===== src/rtl/fifo_wr_arbiter.sv =====
// fifo_wr_arbiter: round-robin write arbiter in front of a single FIFO write port.
// Requesters may hold the port for locked bursts of up to MAX_BURST beats.
// Writes are only granted when the FIFO will accept them: not FULL, no RD this cycle.
// Optional build macro ARB_STATS_EN adds saturating per-requester transfer counters
// (STAT_XFER) and a stall-cycle counter (STAT_STALL).
module fifo_wr_arbiter #(
    parameter int unsigned N_REQ     = 4,
    parameter int unsigned DATA_W    = 32,
    parameter int unsigned MAX_BURST = 4
) (
    input  logic                    Clk,
    input  logic                    Rst,
    input  logic                    EN,
    input  logic [N_REQ-1:0]        REQ,
    input  logic [N_REQ-1:0]        LAST,
    input  logic [N_REQ*DATA_W-1:0] DATA,
    output logic [N_REQ-1:0]        GNT,
    input  logic                    FIFO_FULL,
    input  logic                    FIFO_RD,
    output logic                    FIFO_WR,
    output logic [DATA_W-1:0]       FIFO_DATA,
    output logic [2:0]              OWNER,
`ifdef ARB_STATS_EN
    output logic [N_REQ*16-1:0]     STAT_XFER,
    output logic [15:0]             STAT_STALL,
`endif
    output logic                    BUSY
);

    localparam logic ST_IDLE  = 1'b0;
    localparam logic ST_BURST = 1'b1;

    logic       state_q, state_d;
    logic [2:0] rr_q, rr_d;
    logic [2:0] owner_q, owner_d;
    logic [2:0] beat_q, beat_d;

    logic       writable;
    logic [7:0] req_pad;
    logic [7:0] last_pad;
    logic       win_found;
    logic [2:0] win_idx;
    logic [3:0] cand;
    logic       grant_any;
    logic [2:0] sel_idx;
    logic       burst_end;

    // FIFO drops WR when FULL or when RD is serviced the same cycle.
    assign writable = EN & ~Rst & ~FIFO_FULL & ~FIFO_RD;
    // Pad to 8 so a 3-bit index is always in range.
    assign req_pad  = 8'(REQ);
    assign last_pad = 8'(LAST);

    // Round-robin search starting just after the last served requester.
    always_comb begin
        win_found = 1'b0;
        win_idx   = '0;
        cand      = '0;
        for (int k = 1; k <= int'(N_REQ); k++) begin
            cand = {1'b0, rr_q} + 4'(k);
            if (cand >= 4'(N_REQ)) cand = cand - 4'(N_REQ);
            if (!win_found && req_pad[cand[2:0]]) begin
                win_found = 1'b1;
                win_idx   = cand[2:0];
            end
        end
    end

    // Grant decode and zero-latency data mux towards the FIFO.
    always_comb begin
        if (state_q == ST_IDLE) begin
            sel_idx   = win_idx;
            grant_any = win_found & writable;
        end else begin
            sel_idx   = owner_q;
            grant_any = writable & req_pad[owner_q];
        end
        GNT       = '0;
        FIFO_DATA = '0;
        for (int i = 0; i < int'(N_REQ); i++) begin
            GNT[i] = grant_any && (sel_idx == 3'(i));
            if (GNT[i]) FIFO_DATA = DATA[i*DATA_W +: DATA_W];
        end
        FIFO_WR = |(REQ & GNT);
    end

    // Next-state: burst entry, beat counting, release and abandon.
    always_comb begin
        state_d   = state_q;
        rr_d      = rr_q;
        owner_d   = owner_q;
        beat_d    = beat_q;
        burst_end = ({1'b0, beat_q} + 4'd1) == 4'(MAX_BURST);
        if (EN) begin
            if (state_q == ST_IDLE) begin
                if (grant_any) begin
                    if (last_pad[win_idx] || (MAX_BURST == 1)) begin
                        rr_d = win_idx;
                    end else begin
                        state_d = ST_BURST;
                        owner_d = win_idx;
                        beat_d  = 3'd1;
                    end
                end
            end else begin
                if (!req_pad[owner_q]) begin
                    // Owner withdrew: drop the lock without a transfer.
                    state_d = ST_IDLE;
                    rr_d    = owner_q;
                    beat_d  = '0;
                end else if (grant_any) begin
                    if (last_pad[owner_q] || burst_end) begin
                        state_d = ST_IDLE;
                        rr_d    = owner_q;
                        beat_d  = '0;
                    end else begin
                        beat_d = beat_q + 3'd1;
                    end
                end
            end
        end
    end

    // State registers with synchronous reset.
    always_ff @(posedge Clk) begin
        if (Rst) begin
            state_q <= ST_IDLE;
            rr_q    <= 3'(N_REQ - 1);
            owner_q <= '0;
            beat_q  <= '0;
        end else begin
            state_q <= state_d;
            rr_q    <= rr_d;
            owner_q <= owner_d;
            beat_q  <= beat_d;
        end
    end

    assign OWNER = owner_q;
    assign BUSY  = (state_q == ST_BURST);

`ifdef ARB_STATS_EN
    logic [N_REQ-1:0][15:0] xfer_cnt_q;
    logic [15:0]            stall_cnt_q;

    // Saturating transfer and stall counters.
    always_ff @(posedge Clk) begin
        if (Rst) begin
            xfer_cnt_q  <= '0;
            stall_cnt_q <= '0;
        end else begin
            for (int i = 0; i < int'(N_REQ); i++) begin
                if (REQ[i] && GNT[i] && (xfer_cnt_q[i] != 16'hFFFF)) begin
                    xfer_cnt_q[i] <= xfer_cnt_q[i] + 16'd1;
                end
            end
            if (EN && (|REQ) && !writable && (stall_cnt_q != 16'hFFFF)) begin
                stall_cnt_q <= stall_cnt_q + 16'd1;
            end
        end
    end

    assign STAT_XFER  = xfer_cnt_q;
    assign STAT_STALL = stall_cnt_q;
`endif

endmodule


===== config.mk =====
export PLATFORM = asap7
export DESIGN_NAME = fifo_wr_arbiter
export DESIGN_NICKNAME = d
export VERILOG_FILES = /design/src/rtl/fifo_wr_arbiter.sv
export SDC_FILE = /design/constraint.sdc
export NUM_CORES = 1
export LEC_CHECK = 0
export ABC_AREA = 1
export BUFFER_PORTS_ARGS = -buffer_cell BUFx2_ASAP7_75t_R
export CAP_MARGIN = 20
export CORE_ASPECT_RATIO = 2
export CORE_MARGIN = 0.5
export CORE_UTILIZATION = 51
export CORNER = TC
export DETAILED_ROUTE_END_ITERATION = 6
export GPL_ROUTABILITY_DRIVEN = 0
export PLACE_DENSITY = 0.95
export SKIP_CTS_REPAIR_TIMING = 1
export SLEW_MARGIN = 10
export SYNTH_ARGS = -nofsm -noshare
export SYNTH_HDL_FRONTEND = slang
export SYNTH_SLANG_ARGS = --single-unit

===== constraint.sdc =====
# times in ps, capacitances in fF
create_clock -name Clk -period 793 [get_ports Clk]
set_clock_uncertainty 5 [all_clocks]
set_input_delay 158.6 -clock Clk [delete_from_list [all_inputs] [get_ports Clk]]
set_output_delay 158.6 -clock Clk [all_outputs]
set_load 1 [all_outputs]

# Word level (Yosys, flattened, before mapping)
# Cells that the tools add are included.
# op_classes
n_addsub,10
n_lt_le_gt_ge,10
eq_ne,7
mux,50
bitwise,11
n_reduce_logical,18
# ops
op,count
two-way mux 32 bit,4
two-way mux 3 bit,21
"less-than comparator 3 x 4 -> 1 bit, second input constant",6
binary-select mux 1 bit (select 3 bit),7
two-way mux 1 bit,18
"greater-or-equal comparator 4 x 3 -> 1 bit, second input constant",4
"subtractor 3 bit, second input constant",4
"adder 3 x 1 -> 4 bit, second input constant",2
"adder 3 x 2 -> 4 bit, second input constant",2
AND reduction 4 bit,2
logical AND 1 bit,7
"== test 3 x 2 -> 1 bit, second input constant",2
AND 1 bit,5
NOT 1 bit,5
AND reduction 5 bit,1
"adder 3 x 3 -> 4 bit, second input constant",1
AND 4 bit,1
"== test 4 x 3 -> 1 bit, second input constant",1
"!= test 2 bit, second input constant",2
nonzero test 2 bit,2
OR reduction 4 bit,1
"adder 3 x 1 -> 3 bit, second input constant",1
"== test 3 x 1 -> 1 bit, second input constant",1
logical NOT 1 bit,3
other kinds (3),3
# totals
reg_bits,10
in_bits,141
output_inout_bits,41
word_cells,110

# Longest topological paths before layout
# Gate-level depths: netlist of the first run.
# depth
word_depth,22
depth_mapped,16
depth_no_buf,15

# Worst setup path before layout of the first run
# Ideal clock, no wire load.
# synth_path
path_kind,input -> output
start,input port REQ[1]
end,output port FIFO_DATA[25]
arrival_ps,472.6
required_time_ps,629.4
setup_slack_ps,156.8
path_stages,15
n_path_buf,1
cell_sequence,INVx1 > NOR2x2 > OR2x2 > NAND2x1 > NAND2x1 > INVx2 > OAI21x1 > NAND2x2 > AOI21x1 > INVx4 > NOR2x2 > BUFx6f > AND2x2 > NOR2x1 > NAND2x1
# synth_between
elab_chain_len,19
word_cells_on_any_way,40
classes_between,eq/ne (3); mux (24); bitwise (2); reduce/logical (11)
# synth_lines
element,line_no,source
"start, declared",14,"input logic [N_REQ-1:0] REQ,"
binary-select mux 1 bit (select 3 bit),62,if (!win_found && req_pad[cand[2:0]]) begin
two-way mux 1 bit (implied by the code),62,
two-way mux 1 bit,62,
logical NOT 1 bit,62,
logical AND 1 bit,62,
two-way mux 1 bit,62,
logical NOT 1 bit,62,
logical AND 1 bit,62,
two-way mux 1 bit,62,
logical NOT 1 bit,62,
logical AND 1 bit,62,
two-way mux 3 bit / two-way mux 1 bit (equally long branches),62,
two-way mux 3 bit / AND 1 bit (equally long branches),"71, 73",
logical NOT 3 bit / two-way mux 1 bit (equally long branches),"81, 71",
logical AND 1 bit,81,GNT[i] = grant_any && (sel_idx == 3'(i));
two-way mux 32 bit (3 in a row),82,if (GNT[i]) FIFO_DATA = DATA[i*DATA_W +: DATA_W];
two-way mux 32 bit *,82,
"end, declared",21,"output logic [DATA_W-1:0] FIFO_DATA,"
# Every way passes the cells marked *; elsewhere a longest branch is shown, timed or not. The select of a mux whose other input is x is not followed.

# Worst setup path in the final report of the first run
# layout_path
start,input port REQ[1]
end,output port FIFO_DATA[26]
# Same word-level chain as after synthesis.

==> impl_results.md, run 1 <==
- Slew Limit Fails: 0
- Worst Setup Start Kind: input port
- Outcome: finished clean
- Tmin final: about 740 ps
- Slew margin rel.: 62.9%
- Sw Ratio: between 50% and 60%
- Fin Setup TNS: 0 ps
- Critical Path AT: around 580 ps
- Htree depth: 1
- Worst-path maximum fanout: 20
- Count of input and output buffers: 180
- Sequential-to-total area share from yosys stat: roughly 5.9%
- Flop pwr share: 13.8%
- RSZ-0062 raised after global routing: no
- Syn avg cell area: 0.101 sq um
- Reg2reg end: beat_q[2]$_SDFFE_PP0P_
- GR Util M2: approximately 28%
- Internal: 0.0479 mW
- Clock buffer count from CTS: 3
- Switching pwr: between 0.05 and 0.06 mW
- FF-to-FF Start: rr_q[0]$_SDFFE_PP1P_
- M4 Track Usage GR: between 5 and 6%
- Warnings, synthesis: 1
- Final Cycle Share: 93.7%
- IO Count: 182
- Commonest non-fill, non-tap cell in the layout: BUFx2
- Synth area leaders: AND4x1 (14%), NOR2x1 (14%), NAND2x1 (13%)
- Maxcap violations: 0
- Final #Nets: approximately 700
- Vias in the first global route: between 4000 and 5000
- Die ar.: approximately 100 sq um
- Total grt overflow: 0
- CTS Sinks: 8
- Top_reg_cell synth: DFFHQNx1
- CTS root buf: BUFx4
- GRT busiest layer: M2
- First-pass GRT wire length: roughly 1.7 mm
- Flop2flop setup slack: ~330 ps
- Asr flop ratio synth: 0%
- Mapped Area: 39.7 sq um
- Die Ht: 13.5 microns
- Pleak: around 50 nW
- Worst Slack Setup Final: about 50 ps
- Worst slew pin tran: around 120 ps
- DP Wirelength: 889 microns
- Synthesized instance count: 391
- Net Count, Synth: 532
- Area leader, netlist: AND4x1
- Clock Pin Slew Worst Setup and Hold Paths: approximately 13 ps
- Area added between synthesis and finish: 37.8%
- FF-to-FF path depth: 12
- Combinational Power Share: around three quarters
- Hold Crit Class: reg -> reg
- CTS tree: done
- FF+latch count, synth: 8
- Critical Path Sink Type: primary output
- Req. time, crit path: ~630 ps
- Detailed Routing Iterations Pass 1: 3
- Post-route ant nets: 0
- Most frequent cells in the layout: BUFx2 (180), NOR2x1 (64), NAND2x1 (58), AND4x1 (55), INVx1 (35)
- Worst Setup Path Type: in -> out
- Fillers: between 300 and 400
- Share of the synthesized area in the top cell type: roughly 14%
- DR vias/cell: 6.37
- Initial Util: 51.9%
- Clock Tree Buf Depth: 2
- Fmax: approximately 1.3 GHz
- Layout cell share with drive strength beyond 1: 42.7%
- Drt drc: 0
- Row cnt: 46
- Core area: ~76 sq um
- Hold Path Cell Cnt: 1
- Power after layout: ~0.10 mW
- Final hold viol count: 0
- Hold endpoint: beat_q[0]$_SDFFE_PP0P_
- Total Routing Usage GR: between 10% and 20%
- Hold_sp: beat_q[0]$_SDFFE_PP0P_
- Initial drt markers: 58
- Largest net degree at the start of global routing: 38
- Routed vias: between 4000 and 5000
- Clock share of power: a little over a tenth
- Worst-skew pair later-pin latency: between 40 and 50 ps
- P per Cell Area: 1840 nW/um^2
- Worst vdd ir: roughly 0.0006 V
- Yosys cell types: 28
- Final wirelength: about 1.0 mm
- Routed len/inst: 1.61 microns
- Diodes inserted: 0
- Crit path from: REQ[1]
- M3 usage: 26.8%
- Setup WS pre-CTS: between 50 and 60 ps
- Count of final setup violators: 0
- Die Width: around 7.2 microns
critical path: stages:
cell     delay [ps]
BUFx2            18
INVx1            18
NAND2x1          19
NAND2x1          13
NOR2x1           20
NOR2x2           21
NAND3x1          27
NOR2x1           20
AOI21x1          36
NOR2x1           27
OAI21x1          37
NOR2x2           41
BUFx3            51
AOI22x1          28
NAND2x1          12
BUFx2            20
worst max path at each step:
stage	end	slack [ps]	cells after the start
floorplan	FIFO_DATA[25]	157	15
global placement	FIFO_DATA[26]	67	16
detailed placement	FIFO_DATA[26]	55	16
CTS	FIFO_DATA[26]	55	16
global route	FIFO_DATA[15]	32	16
finish	FIFO_DATA[26]	50	16
cell usage after synthesis (2+ instances only):
library cell / number
NOR2x1: 64
NAND2x1: 58
AND4x1: 55
INVx1: 35
AOI22x1: 24
OAI21x1: 24
AOI21x1: 19
AND2x2: 17
BUFx2: 16
AO21x1: 9
BUFx3: 9
NOR3x1: 9
DFFHQNx1: 8
NAND3x1: 7
OA21x2: 7
NOR2x2: 6
INVx2: 5
NAND2x2: 4
AND3x1: 3
BUFx6f: 3
OR4x1: 2
kinds of logic after synthesis:
family / synth area share [%]
AO/OA/AOI/OAI: 26.0
XOR/XNOR: 0.809
buffers and inverters: 10.8
flip-flops: 5.88
other: 0.110
AND/OR/NAND/NOR: 56.4
metrics by stage:
| stage | instances | hold slack, ps | utilization [%] | instance area (sq um) |
|---|---|---|---|---|
| floorplan | 391 | 51.6 | - | 39.7 |
| global placement | 647 | 53.6 | 71.1 | 54.4 |
| detailed placement | 647 | 53.9 | 71.1 | 54.4 |
| CTS | 650 | 54.1 | 71.5 | 54.7 |
| global route | 650 | 56.1 | 71.5 | 54.7 |
| finish | 650 | 54.2 | 71.5 | 54.7 |
metal layers:
layer / up-vias / routed length [microns]
M7: - / 0
M6: 0 / 0
M5: 0 / 40
M4: 57 / 168
M3: 363 / 502
M2: 2037 / 336
M1: 1681 / -
flip-flops by register name (all words and copies together) (netlist names):
register,count
rr_q,2
BUSY,1
beat_q,3
OWNER,2
power by group through the flow:
stage	Sequential [mW]	Combinational, mW	Clock (mW)
final	0.0139	0.0761	0.0107
after global routing	0.0140	0.0794	0.0112
after CTS	0.0139	0.0758	0.0108
after detailed placement	0.0143	0.0756	0
after global placement	0.0143	0.0745	0
after floorplan	0.0137	0.0554	0
area by class of cell:
type	instances	area [sq um]	share of cell area, %
Clock buffer	3	0.306	0.560
Inverter	41	1.91	3.49
Multi-Input combinational cell	313	33.0	60.3
Tie cell	1	0.0437	0.0800
Timing Repair Buffer	192	14.4	26.4
Sequential cell	8	2.33	4.27
Tap cell	92	2.68	4.91
Power figures use the tool's default switching activity.
==> run 2: changes to the inputs <==
--- a/config.mk
+++ b/config.mk
@@ -10,11 +10,11 @@
 export CAP_MARGIN = 20
 export CORE_ASPECT_RATIO = 2
 export CORE_MARGIN = 0.5
-export CORE_UTILIZATION = 51
+export CORE_UTILIZATION = 47
 export CORNER = TC
 export DETAILED_ROUTE_END_ITERATION = 6
 export GPL_ROUTABILITY_DRIVEN = 0
-export PLACE_DENSITY = 0.95
+export PLACE_DENSITY = 0.93
 export SKIP_CTS_REPAIR_TIMING = 1
 export SLEW_MARGIN = 10
 export SYNTH_ARGS = -nofsm -noshare
==> constraint.sdc (replaced) <==
# times in ps, capacitances in fF
create_clock -name Clk -period 740 [get_ports Clk]
set_clock_uncertainty 5 [all_clocks]
set_input_delay 148 -clock Clk [delete_from_list [all_inputs] [get_ports Clk]]
set_output_delay 148 -clock Clk [all_outputs]
set_load 1 [all_outputs]
==> impl_results.md, run 2 (same netlist as run 1, synthesis figures left out) <==
- Outcome: finished clean (unchanged)
- Slowest stage cell, crit path: AND2x2 (was BUFx3)
- Setup WS pre-CTS: 37.0 ps (was 54.5 ps)
- Worst-skew pair later-pin latency: 46 ps (about the same)
- Count of final setup violators: 0 (unchanged)
- Worst Setup Start Kind: input port (unchanged)
- Row cnt: 47 (was 46)
- CP peak stage delay: 36 ps (was 51 ps)
- Area added between synthesis and finish: 37.6% (was 37.8%)
- Power after layout: 0.106 mW (was 0.101 mW)
- Clock Pin Slew Worst Setup and Hold Paths: 13 ps (about the same)
- DR vias/cell: 6.42 (was 6.37)
- CTS tree: done (unchanged)
- First-pass GRT wire length: 1.78 mm (was 1.69 mm)
- Final wirelength: 1.12 mm (was 1.05 mm)
- Worst path cell trace: BUFx2 -> INVx1 -> NOR2x2 -> NOR2x1 -> NOR2x1 -> NOR2x2 -> NAND2x1 -> AOI21x1 -> INVx2 -> NAND2x2 -> AOI21x1 -> INVx4 -> NOR2x2 -> BUFx6f -> AND2x2 -> NOR2x1 -> NAND2x1 -> BUFx2 (was BUFx2 -> INVx1 -> NAND2x1 -> NAND2x1 -> NOR2x1 -> NOR2x2 -> NAND3x1 -> NOR2x1 -> AOI21x1 -> NOR2x1 -> OAI21x1 -> NOR2x2 -> BUFx3 -> AOI22x1 -> NAND2x1 -> BUFx2)
- Clock Tree Buf Depth: 2 (unchanged)
- Fillers: 449 (was 375)
- Total grt overflow: 0 (unchanged)
- Final #Nets: 698 (was 701)
- Die Ht: 14.0 microns (was 13.5 microns)
- Commonest non-fill, non-tap cell in the layout: BUFx2 (unchanged)
- Total Routing Usage GR: 12.9% (was 13.1%)
- Layout cell share with drive strength beyond 1: 42.3% (was 42.7%)
- CTS Sinks: 8 (unchanged)
- Htree depth: 1 (unchanged)
- Fin Setup TNS: 0 ps (unchanged)
- DP Wirelength: 956 microns (was 889 microns)
- Initial Util: 48.6% (was 51.9%)
- Slew margin rel.: 66.5% (was 62.9%)
- Tmin final: just over 700 ps
- Post-route ant nets: 0 (unchanged)
- Req. time, crit path: 587 ps (was 629 ps)
- Die ar.: 105 sq um (was 97.5 sq um)
- Worst path bufs/invs: 6 (was 4)
- Maxcap violations: 0 (unchanged)
- Worst Setup Path Type: in -> out (unchanged)
- Critical Path AT: 560 ps (was 579 ps)
- Final Cycle Share: a little over nine tenths
- Area occupied by multi-input gates: 33.0 sq um (unchanged)
- Diodes inserted: 0 (unchanged)
- Critical Path Sink Type: primary output (unchanged)
- Largest net degree at the start of global routing: 64 (was 38)
- Final hold viol count: 0 (unchanged)
- Final core occ: 66.9% (was 71.5%)
- Detailed Routing Iterations Pass 1: 4 (was 3)
- Worst-path maximum fanout: 32 (was 20)
- Drt drc: 0 (unchanged)
- Biggest register: beat_q (unchanged)
- Worst Slack Setup Final: 26.7 ps (was 50.0 ps)
- Routed len/inst: 1.72 microns (was 1.61 microns)
- Count of input and output buffers: 180 (unchanged)
- Core area: 81.5 sq um (was 76.5 sq um)
- IO Count: 182 (unchanged)
- Hold Crit Class: reg -> reg (unchanged)
- Register area: 2.33 sq um (unchanged)
- Clock buffer count from CTS: 3 (unchanged)
- Vias in the first global route: 4032 (was 4048)
- Most frequent cells in the layout: BUFx2 (180), NOR2x1 (64), NAND2x1 (58), AND4x1 (55), INVx1 (35) (unchanged)
- Die Width: 7.50 microns (was 7.24 microns)
- CTS root buf: BUFx4 (unchanged)
- Pleak: 50.3 nW (about the same)
- Slew Limit Fails: 0 (unchanged)
- P per Cell Area: 1950 nW/um^2 (was 1840 nW/um^2)
- Initial drt markers: 56 (was 58)
- Family with the most delay on the worst path: simple AND/OR/NAND/NOR gates (unchanged)
- Fmax: 1.40 GHz
- Max reg flops: 3 (unchanged)
- Worst vdd ir: 0.000524 V (was 0.000591 V)
- RSZ-0062 raised after global routing: no (unchanged)
- Worst slew pin tran: 107 ps (was 119 ps)
- Routed vias: 4165 (was 4138)
[run 2: changes by cell type in the layout (fill, tap and decap cells not counted)]
cell    previous run  this run
BUFx3              8         4
BUFx10             0         1
[run 2: area by class of cell]
class,count,area share (%)
multi-input cells,313,60.4
repair buffers,189,26.1
well taps,94,5.02
flip-flops and latches,8,4.27
inverters,41,3.50
clock buffers,3,0.561
tie cells,1,0.0801
[run 2: power breakdown]
part,internal (mW),switching (mW)
Clock,0.00724,0.00406
Sequential,0.0137,0.00132
Combinational,0.0292,0.0506
Total,0.0502,0.0560
[run 2: metal layers]
metal	global-route usage [%]	wire [microns]
M2	23.4	334
M3	29.2	576
M4	4.23	122
M5	5.40	84
M6	0	0
M7	0	0
[run 2: worst paths after layout]
check | start | to | slack [ps] | cells after the start
setup / recovery | REQ[2] | FIFO_DATA[7] | 27 | 18
setup reg to reg | rr_q[0]$_SDFFE_PP1P_ | rr_q[1]$_SDFFE_PP1P_ | 280 | 13
hold reg to reg | beat_q[0]$_SDFFE_PP0P_ | beat_q[0]$_SDFFE_PP0P_ | 53 | 1
hold / removal | beat_q[0]$_SDFFE_PP0P_ | beat_q[0]$_SDFFE_PP0P_ | 53 | 1
[run 2: metrics by stage]
stage               instance area, sq um  hold slack [ps]  cells
CTS                                 54.6             54.0    649
global route                        54.6             56.7    649
global placement                    54.3             52.6    646
detailed placement                  54.3             53.5    646
floorplan                           39.7             51.6    391
finish                              54.6             53.3    649
